==> config.mk <==
export PLATFORM = ihp-sg13g2
export DESIGN_NAME = mux_sel_arbiter
export DESIGN_NICKNAME = d
export VERILOG_FILES = /design/src/rtl/mux_sel_arbiter.sv
export SDC_FILE = /design/constraint.sdc
export NUM_CORES = 1
export LEC_CHECK = 0
export BUFFER_PORTS_ARGS = -buffer_cell sg13g2_buf_2
export CAP_MARGIN = 40
export CELL_PAD_IN_SITES_DETAIL_PLACEMENT = 0
export CELL_PAD_IN_SITES_GLOBAL_PLACEMENT = 2
export CORE_AREA = 18 18 81 84
export DETAILED_ROUTE_END_ITERATION = 6
export DIE_AREA = 0 0 99 102
export PLACE_DENSITY_LB_ADDON = 0.1
export SLEW_MARGIN = 10
export SYNTH_ARGS = -nofsm -noshare
export SYNTH_HDL_FRONTEND = slang
export SYNTH_SLANG_ARGS = --single-unit
==> constraint.sdc <==
create_clock -name clk -period 1.05 [get_ports clk]
set_clock_uncertainty 0.15 [all_clocks]
set_input_delay 0 -clock clk [delete_from_list [all_inputs] [get_ports clk]]
set_output_delay 0 -clock clk [all_outputs]
set_load 0.02 [all_outputs]
==> src/rtl/mux_sel_arbiter.sv <==
// Two-source burst arbiter that drives the select of a downstream 2:1 mux.
// Round-robin between sources, up to BURST beats per grant, with no idle bubble on hand-over.
module mux_sel_arbiter #(
    parameter int BURST = 4
) (
    input  logic clk,
    input  logic rst_n,
    input  logic req_0,
    input  logic req_1,
    input  logic out_ready,
    output logic sel,
    output logic ready_0,
    output logic ready_1,
    output logic out_valid
);
    typedef enum logic [1:0] {IDLE, GNT0, GNT1} state_t;

    localparam logic [3:0] BURST_C = 4'(BURST);

    state_t     state_q, state_d;
    logic [3:0] cnt_q, cnt_d;
    logic       last_q, last_d;
    logic       sel_q;

    logic       own_req;
    logic       other_req;
    logic       xfer;
    logic [3:0] cnt_inc;

    assign out_valid = ((state_q == GNT0) && req_0) || ((state_q == GNT1) && req_1);
    assign ready_0   = (state_q == GNT0) && out_ready;
    assign ready_1   = (state_q == GNT1) && out_ready;
    assign sel       = sel_q;

    always_comb begin
        state_d   = state_q;
        cnt_d     = cnt_q;
        last_d    = last_q;
        own_req   = (state_q == GNT1) ? req_1 : req_0;
        other_req = (state_q == GNT1) ? req_0 : req_1;
        xfer      = out_valid && out_ready;
        cnt_inc   = cnt_q + 4'd1;

        case (state_q)
            IDLE: begin
                if (req_0 && req_1) begin
                    state_d = last_q ? GNT0 : GNT1;
                end else if (req_0) begin
                    state_d = GNT0;
                end else if (req_1) begin
                    state_d = GNT1;
                end
            end
            GNT0, GNT1: begin
                if (!own_req || (xfer && (cnt_inc == BURST_C))) begin
                    // Hand-over to the other source beats re-grant of the current one.
                    cnt_d = 4'd0;
                    if (other_req) begin
                        state_d = (state_q == GNT0) ? GNT1 : GNT0;
                    end else if (own_req) begin
                        state_d = state_q;
                    end else begin
                        state_d = IDLE;
                    end
                end else if (xfer) begin
                    cnt_d = cnt_inc;
                end
            end
            default: begin
                state_d = IDLE;
                cnt_d   = 4'd0;
            end
        endcase

        if (state_d != IDLE) begin
            last_d = (state_d == GNT1);
        end
    end

    // last_q resets to 1 so source 0 wins the first contention.
    always_ff @(posedge clk or negedge rst_n) begin
        if (!rst_n) begin
            state_q <= IDLE;
            cnt_q   <= 4'd0;
            last_q  <= 1'b1;
            sel_q   <= 1'b0;
        end else begin
            state_q <= state_d;
            cnt_q   <= cnt_d;
            last_q  <= last_d;
            sel_q   <= (state_d == GNT1);
        end
    end
endmodule

==> metrics.md, run 1 <==
| Metric | Value |
|---|---|
| Placed cell count | 82 |
| Placer Congestion | 0.475 |
| Crit path max fanout | 5 |
| Syn avg cell area | about 15 µm² |
| Top cell type's share of synthesized area | 39.3% |
| Synth Register Bits | 7 |
| Yosys top cell by area | dfrbpq_1 |
| Layout net count | 97 |
| Gr usage total | 2.92% |
| Final worst path period need | around 1.1 ns |
| Post-synthesis sequential area ratio | 39.3% |
| PnR worst setup slack | -0.0210 ns |
| Worst vdd ir | 3.86 mV |
| Failing checks | negative setup slack |
| Chip Height | 102 µm |
| TritonRoute pass-1 iters | 3 |
| Leak | 0.178 µW |
| Share of layout cells above drive strength 1 | 29.7% |
| Pwr dens | 649 mW/mm² |
| Max frequency | 934 MHz |
| Mapped Area | 873 µm² |
| Starting Density | 21.8% |
| Routed len/inst | 20.2 µm |
| Final Non-Filler Cells | 91 |
| Setup-failing EPs final | 2 |
| Drt via density | 5.24 |
| Critical path arrival | ~0.94 ns |
| Sink Count | 7 |
| Required time worst endpoint | 0.92 ns |
| Clock Pin Slew Worst Setup and Hold Paths | 0.05 ns |
| CTS tree | done |
| ANT nets after route | 0 |
| IO buf count | 8 |
| Ant. Diodes | 0 |
| Hold_ws | 0.0287 ns |
| Die W | 99 µm |
| Slew Viols, Final | 0 |
| Die area | 0.0101 mm² |
| Final TNS setup | -0.0331 ns |
| Worst hold path type | primary input to register |
| Core area | ~0.0040 mm² |
| Top Ports | 9 |
| Maximum root-to-sink buffer count | 2 |
| Setup crit end kind | register |
| Root buffer cell | buf_2 |
| Final period util | 102% |
| # DRC | 0 |
| Hold Vio Cnt, Final | 0 |
| Max-fanout violation count | 0 |
| Synth warnings | 1 |
| Pre-CTS setup slack | -0.0616 ns |
| Vias | 477 |
| Largest net degree at the start of global routing | 9 |
| Initial antenna violation count | 0 |
| Syn_nets | 64 |
| Dpl hpwl | 1500 µm |
| Tot Pwr | 766 µW |
| Rel. slew slack | 93.1% |
| Num CTS Buffers | 3 |
| Total wire length | 1840 µm |
| Max-cap violation count | 0 |
| Status | finished, violations left |
| GR Overflow Total | 0 |
| Global-route wire length before repair | 3160 µm |
| Post-Synthesis Cells | roughly 60 |
| Synth unique cells | 22 |
| Row cnt | 17 |
| Num tapcells | 0 |
| Synth area leaders | dfrbpq_1 39%, nand2_1 8.3%, buf_8 5.4% |
| Htree depth | 1 |
| CP Class | register to register |
| Worst skew pair latency | 0.15 ns |
| Vias in the first global route | 531 |
| First DRT Iteration DRCs | 36 |
| P&R area growth vs syn | 35.3% |
| Nature of the critical path startpoint | register |
| Worst slew pin tran | 0.174 ns |
| RSZ-0062 raised after global routing | true |
==> area by class of cell <==
class                   instances  area [µm²]
clock inverters                 1        5.44
repair buffers                 30         288
multi-input cells              45         483
flip-flops and latches          7         348
fillers                       293        2830
inverters                       5        29.0
clock buffers                   3        27.2
==> registers in the layout, summed over array words and instances, names as in the netlist <==
register / cells
state_q: 1
sel: 1
last_q: 1
cnt_q: 4
==> Yosys cell counts <==
cell and number:
a221oi_1 2, nand3b_1 2, buf_8 2, nand2_2 2, nand2b_1 2, a21o_1 1
xor2_1 2, mux2_1 1, xnor2_1 1, nand3_1 1, and3_1 1, nor4_2 1
dfrbpq_1 7, nand2_1 10, nor3_1 1, nor2b_1 1, a22oi_1 2, nor4_1 2
nor2_1 5, o21ai_1 4, inv_1 5, a21oi_1 4
==> routing by layer <==
layer / GRT usage [%] / wire (µm) / up-vias
Metal1: - / - / 272
Metal2: 7.52 / 1100 / 205
Metal3: 4.46 / 733 / 0
Metal4: 0 / 0 / 0
Metal5: 0 / 0 / -
==> cells by family after synthesis <==
family | synth area share, %
flip-flops | 39.3
buffers and inverters | 8.52
AO/OA/AOI/OAI | 15.6
AND/OR/NAND/NOR | 29.5
multiplexers | 2.08
XOR/XNOR | 4.99
==> report_power, final <==
part | internal (µW) | total, µW | switching (µW)
registers | 413 | 432 | 18.8
clock network | 59.4 | 125 | 65.6
logic | 100 | 210 | 109
==> cell usage in the layout, fill, tap and decap left out, types with 2 or more instances in the layout <==
master          n
a21oi_1         3
a221oi_1        2
a22oi_1         2
buf_1          14
buf_2          14
dfrbpq_1        4
dfrbpq_2        3
dlygate4sd3_1   3
inv_1           5
nand2_1         9
nand2_2         3
nand2b_1        2
nand3b_1        2
nor2_1          5
nor4_2          2
o21ai_1         4
xor2_1          2
==> worst paths after layout <==
| kind | from | end | slack (ns) | cells past startpoint |
|---|---|---|---|---|
| hold reg to reg | last_q | last_q | 0.20 | 2 |
| hold / removal | out_ready | cnt_q[0] | 0.03 | 5 |
| max in group asynchronous | rst_n | cnt_q[0] | 0.42 | 2 |
| min in group asynchronous | rst_n | sel | 0.31 | 2 |
| setup / recovery | cnt_q[1] | last_q | -0.02 | 5 |
| setup reg to reg | cnt_q[1] | last_q | -0.02 | 5 |
==> through the flow <==
| stage | util [%] | area, µm² |
|---|---|---|
| detailed placement | 25.8 | 1030 |
| global route | 29.5 | 1180 |
| global placement | 25.8 | 1030 |
| floorplan | - | 875 |
| CTS | 28.7 | 1150 |
| finish | 29.5 | 1180 |
==> worst max-delay path: stages, from the launching register on <==
cell	delay [ns]
dfrbpq_1	0.20
inv_2	0.03
nor4_2	0.17
nand2_2	0.12
a21o_1	0.13
a221oi_1	0.14
==> timing repair <==
action,4_1_cts,5_1_grt
endpoints found under the hold margin,11,0
pin swaps,2,2
setup buffers,1,1
gates resized for setup,5,6
hold buffers,3,0
endpoints found under the setup margin,6,8
Power figures use the tool's default switching activity.
==> run 2, diff against run 1 <==
--- a/config.mk
+++ b/config.mk
@@ -13,6 +13,8 @@
 export DETAILED_ROUTE_END_ITERATION = 6
 export DIE_AREA = 0 0 99 102
 export PLACE_DENSITY_LB_ADDON = 0.1
+export REMOVE_ABC_BUFFERS = 1
+export SKIP_LAST_GASP = 1
 export SLEW_MARGIN = 10
 export SYNTH_ARGS = -nofsm -noshare
 export SYNTH_HDL_FRONTEND = slang
==> metrics.md, run 2 (synthesis gave the netlist of run 1 again) <==
| Metric | Value |
|---|---|
| Status | finished, violations left |
| Failing checks | negative hold slack, negative setup slack |
| CTS tree | done |
| Max-cap violation count | 0 (unchanged) |
| Global-route wire length before repair | 3030 µm (-4.1%) |
| Sink Count | 7 (unchanged) |
| Largest register FFs | 4 (unchanged) |
| Setup crit end kind | register |
| Placer Congestion | 0.464 (-2.4%) |
| Dpl hpwl | 1460 µm (-2.4%) |
| Layout net count | 101 (+4.1%) |
| Drt via density | 5.35 (+2.0%) |
| Root buffer cell | buf_2 |
| Core area | 0.00401 mm² (unchanged) |
| Required time worst endpoint | 0.92 ns (about the same) |
| Placed Area | 0.00106 mm² (+2.6%) |
| Largest net degree at the start of global routing | 8 (-1) |
| Crit path max fanout | 5 (unchanged) |
| ANT nets after route | 0 (unchanged) |
| Worst slew pin tran | 0.169 ns (-0.00450 ns) |
| Max-fanout violation count | 0 (unchanged) |
| Hold Path Depth | 3 (-2) |
| Setup slack, reg-to-reg | -0.02 ns (about the same) |
| Final period util | 102% (about the same) |
| Slew Viols, Final | 0 (unchanged) |
| TritonRoute pass-1 iters | 4 (+1) |
| P&R area growth vs syn | 35.6% |
| Most frequent cells in the layout | 21 x buf_1, 13 x buf_2, 9 x nand2_1 |
| Die W | 99 µm (unchanged) |
| Pwr dens | 644 mW/mm² (-0.80%) |
| Path depth of the worst reg2reg path | 6 (+1) |
| Num CTS Buffers | 3 (unchanged) |
| Share of layout cells above drive strength 1 | 26.3% (-3.4 points) |
| Tot Pwr | 761 µW (-0.64%) |
| Nature of the critical path startpoint | register |
| Finished Cell Area | 0.00118 mm² (+0.15%) |
| Maximum root-to-sink buffer count | 2 (unchanged) |
| Num tapcells | 0 (unchanged) |
| Total wire length | 1840 µm (about the same) |
| Leading cell type in the layout, fill and taps excluded | buf_1 |
| Htree depth | 1 (unchanged) |
| Ant. Diodes | 0 (unchanged) |
| # DRC | 0 (unchanged) |
| Initial antenna violation count | 0 (unchanged) |
| Gr usage total | 2.75% (-0.17 points) |
| Leak | 0.178 µW (+0.36%) |
| Final worst path period need | 1.07 ns (+0.000716 ns) |
| Worst hold path type | primary input to register |
| Hold Vio Cnt, Final | 1 (+1) |
| Hold_ws | -0.00238 ns (-0.0311 ns) |
| Rel. slew slack | 93.2% (+0.18 points) |
| Worst vdd ir | 2.87 mV (-26%) |
| RSZ-0062 raised after global routing | true |
| Top Ports | 9 (unchanged) |
| PnR worst setup slack | -0.0217 ns (-0.000716 ns) |
| CP Class | register to register |
| Starting Density | 21.8% (unchanged) |
| Pre-CTS setup slack | -0.0238 ns (+0.0378 ns) |
| Worst skew pair latency | 0.15 ns (about the same) |
| Reg with most FFs | cnt_q |
| Die area | 0.0101 mm² (unchanged) |
| GR Overflow Total | 0 (unchanged) |
| Critical path arrival | 0.94 ns (about the same) |
| IO buf count | 8 (unchanged) |
| Chip Height | 102 µm (unchanged) |
| Row cnt | 17 (unchanged) |
| Vias | 508 (+6.5%) |
| Max frequency | 933 MHz (about the same) |
| First DRT Iteration DRCs | 8 (-78%) |
| Setup-failing EPs final | 3 (+1) |
| Routed len/inst | 19.3 µm (-4.2%) |
| Clock Pin Slew Worst Setup and Hold Paths | 0.05 ns (about the same) |
| Vias in the first global route | 527 (-0.75%) |
-- run 2: cell types whose count changed in the layout (fill, tap and decap cells not counted), sizes merged --
| cell | delta |
|---|---|
| buf | +5 |
| dlygate4sd3 | -1 |
-- run 2: worst paths after layout --
check | from | endpoint
max | cnt_q[1] | sel
min reg2reg | last_q | last_q
max in group asynchronous | rst_n | last_q
max reg2reg | cnt_q[1] | sel
min | req_1 | state_q[0]
min in group asynchronous | rst_n | cnt_q[1]
-- run 2: layer usage --
metal	wire length [µm]	track usage, %
Metal5	0	0
Metal4	20	0
Metal3	844	4.76
Metal2	973	6.39
-- run 2: power breakdown --
part / internal [µW] / switching, µW
combinational: 96.9 / 110
clock: 59.4 / 67.5
sequential: 412 / 15.8
-- run 2: final cells by class --
type	count	area (µm²)
Clock buffer	3	27.2
Inverter	5	29.0
Timing Repair Buffer	34	290
Fill cell	296	2830
Clock inverter	1	5.44
Multi-Input combinational cell	45	483
Sequential cell	7	348
-- run 2: through the flow --
| stage | std cells | hold slack (ns) | util, % | TNS [ns] |
|---|---|---|---|---|
| 2_1_floorplan | 57 | -0.0689 | - | -0.501 |
| 3_3_place_gp | 86 | 0.117 | 26.5 | -0.111 |
| 3_5_place_dp | 86 | 0.109 | 26.5 | -0.0655 |
| 4_1_cts | 93 | 0.00187 | 28.5 | -0.0749 |
| 5_1_grt | 95 | 0.0274 | 29.5 | -0.443 |
| 6_report | 95 | -0.00238 | 29.5 | -0.0316 |
-- run 2: worst max-delay path, cell delays in order (launching register included) --
cell	delay, ns
dfrbpq_2	0.20
inv_2	0.03
nor4_2	0.17
nand2_2	0.11
buf_1	0.09
and3_1	0.09
nor4_2	0.10
-- run 2: repair_timing --
item | 4_1_cts | 5_1_grt
hold buffers | 2 | 0
setup buffers | 1 | 3
setup endpoints to repair | 4 | 8
endpoints found under the hold margin | 8 | 0
pin swaps | 1 | 5
gates resized for setup | 3 | 5
==> run 3, diff against run 2 <==
--- a/config.mk
+++ b/config.mk
@@ -5,6 +5,7 @@
 export SDC_FILE = /design/constraint.sdc
 export NUM_CORES = 1
 export LEC_CHECK = 0
+export ABC_AREA = 1
 export BUFFER_PORTS_ARGS = -buffer_cell sg13g2_buf_2
 export CAP_MARGIN = 40
 export CELL_PAD_IN_SITES_DETAIL_PLACEMENT = 0
@@ -15,7 +16,7 @@
 export PLACE_DENSITY_LB_ADDON = 0.1
 export REMOVE_ABC_BUFFERS = 1
 export SKIP_LAST_GASP = 1
-export SLEW_MARGIN = 10
+export SLEW_MARGIN = 20
 export SYNTH_ARGS = -nofsm -noshare
 export SYNTH_HDL_FRONTEND = slang
 export SYNTH_SLANG_ARGS = --single-unit
==> metrics.md, run 3 <==
| Metric | Value |
|---|---|
| Status | finished, violations left |
| Failing checks | negative setup slack |
| Synth area leaders | dfrbpq_1 39%, nand2_1 12%, nand3_1 9.3% |
| Hold Vio Cnt, Final | 0 (-1) |
| PnR worst setup slack | -0.147 ns (-0.125 ns) |
| First DRT Iteration DRCs | 23 (+15) |
| Yosys top cell by area | dfrbpq_1 |
| GR Overflow Total | 0 (unchanged) |
| Clock Pin Slew Worst Setup and Hold Paths | 0.05 ns (about the same) |
| IO buf count | 8 (unchanged) |
| Critical path arrival | 1.07 ns (+0.13 ns) |
| Dpl hpwl | 1530 µm (+4.5%) |
| ANT nets after route | 0 (unchanged) |
| Drt via density | 4.92 (-8.1%) |
| CP Class | register to register |
| Nature of the critical path startpoint | register |
| Worst slew pin tran | 0.167 ns (-0.00206 ns) |
| Placer Congestion | 0.450 (-3.0%) |
| Routed len/inst | 17.7 µm (-8.2%) |
| Initial antenna violation count | 0 (unchanged) |
| Metal4 wire len | 0 µm (-100%) |
| Synth Register Bits | 7 (unchanged) |
| Pwr dens | 1050 mW/mm² (+63%) |
| Global-route wire length before repair | 3210 µm (+5.9%) |
| Final period util | 114% (+12 points) |
| Synth warnings | 1 (unchanged) |
| Worst vdd ir | 7.07 mV (+150%) |
| Vias in the first global route | 586 (+11%) |
| Reg with most FFs | cnt_q |
| Placed Area | 0.00110 mm² (+3.9%) |
| RSZ-0062 raised after global routing | true |
| CTS tree | done |
| Maximum root-to-sink buffer count | 2 (unchanged) |
| Most used DFF post-synth | dfrbpq_1 |
| Leak | 0.176 µW (-1.5%) |
| Slew Viols, Final | 0 (unchanged) |
| # DRC | 0 (unchanged) |
| Post-synth top cells | 14 x nand2_1, 9 x nand3_1, 8 x nor2_1, 7 x dfrbpq_1 |
| Share of layout cells above drive strength 1 | 29.2% (+2.9 points) |
| Num tapcells | 0 (unchanged) |
| Core area | 0.00401 mm² (unchanged) |
| Top Ports | 9 (unchanged) |
| Max-fanout violation count | 0 (unchanged) |
| Num CTS Buffers | 3 (unchanged) |
| Top-count cell post-synth | nand2_1 |
| Layout net count | 112 (+11%) |
| Crit path max fanout | 7 (+2) |
| Total wire length | 1880 µm (+2.4%) |
| Synth unique cells | 19 (-14%) |
| Starting Density | 21.9% (+0.14 points) |
| Post-Synthesis Cells | 68 (+15%) |
| Top cell type's share of synthesized area | 39.1% (-0.25 points) |
| Util after Layout | 30.3% (+0.81 points) |
| Max frequency | 835 MHz (-10%) |
| Worst hold path type | primary input to register |
| Sink Count | 7 (unchanged) |
| Vias | 521 (+2.6%) |
| Setup-failing EPs final | 7 (+4) |
| Wire length on Metal2 | 928 µm (-4.6%) |
| TritonRoute pass-1 iters | 3 (-1) |
| Largest net degree at the start of global routing | 8 (unchanged) |
| Ant. Diodes | 0 (unchanged) |
| Die area | 0.0101 mm² (unchanged) |
| Most frequent cells in the layout | 24 x buf_1, 12 x buf_2, 11 x nand2_1 |
| Chip Height | 102 µm (unchanged) |
| Required time worst endpoint | 0.92 ns (about the same) |
| Row cnt | 17 (unchanged) |
| Setup crit end kind | register |
| Gr usage total | 2.84% (+0.083 points) |
| Metal3 wire len | 952 µm (+13%) |
| Max-cap violation count | 0 (unchanged) |
| P&R area growth vs syn | 38.4% |
| Finished Cell Area | 0.00122 mm² (+2.8%) |
| Rel. slew slack | 93.3% (about the same) |
| Syn avg cell area | 12.9 µm² (-13%) |
| Leading cell type in the layout, fill and taps excluded | buf_1 |
| Htree depth | 1 (unchanged) |
| Largest register FFs | 4 (unchanged) |
| Post-synthesis sequential area ratio | 39.1% (-0.25 points) |
| Root buffer cell | buf_2 |
| Final worst path period need | 1.20 ns (+0.125 ns) |
| Worst skew pair latency | 0.15 ns (about the same) |
| Die W | 99 µm (unchanged) |
| Mapped Area | 878 µm² (+0.62%) |
[run 3: metal layers]
| metal | share of wire (%) | GRT usage (%) | up-vias |
|---|---|---|---|
| Metal5 | 0 | 0 | - |
| Metal3 | 51 | 5.13 | 0 |
| Metal2 | 49 | 6.30 | 221 |
| Metal4 | 0 | 0 | 0 |
| Metal1 | - | - | 300 |
[run 3: worst paths after layout]
| check | startpoint | to | slack, ns | cells after the start |
|---|---|---|---|---|
| worst min register to register | last_q | last_q | 0.20 | 2 |
| min in group asynchronous | rst_n | cnt_q[2] | 0.30 | 2 |
| worst max register to register | state_q[0] | cnt_q[1] | -0.15 | 7 |
| worst min-delay path | req_1 | sel | 0.02 | 4 |
| max in group asynchronous | rst_n | last_q | 0.42 | 2 |
| worst max-delay path | state_q[0] | cnt_q[1] | -0.15 | 7 |
[run 3: cells by family after synthesis]
kind of cell / Yosys count / synth area share [%]
buf+inv: 10 / 8.06
compound gates: 10 / 12.2
flops: 7 / 39.1
xor+xnor: 3 / 4.96
simple gates: 38 / 35.7
[run 3: power breakdown]
group,switching [µW],internal (µW),total [µW]
clock,66.3,59.4,126
sequential,46.4,476,523
combinational,359,269,629
[run 3: through the flow]
stage	TNS [ns]	instances	setup WS, ns	hold WS [ns]	power, µW
CTS	-0.934	105	-0.178	0.0164	1240
finish	-0.806	106	-0.147	0.0193	1280
detailed placement	-0.933	97	-0.168	0.101	1080
global placement	-1.03	97	-0.184	0.101	1090
global route	-1.65	106	-0.269	0.0262	1390
floorplan	-0.988	68	-0.160	-0.0530	851
[run 3: critical path, cell delays in order (launching register included)]
cell and delay, ns:
dfrbpq_2 0.22, inv_4 0.03, nand3_1 0.12, o21ai_1 0.08, nand3_1 0.15, a21oi_2 0.18
nand2_1 0.08, o21ai_1 0.05
[run 3: cell type report]
cell class | instances | area (µm²)
repair buffers | 34 | 272
clock inverters | 1 | 5.44
fillers | 294 | 2790
inverters | 10 | 70.8
clock buffers | 3 | 27.2
flip-flops and latches | 7 | 347
multi-input cells | 51 | 494
[run 3: what timing repair did]
action,CTS,global route
resized for setup,5,6
setup buffers,3,1
hold buffers,1,0
endpoints found under the setup margin,7,8
endpoints found under the hold margin,7,0
pin swaps,5,6
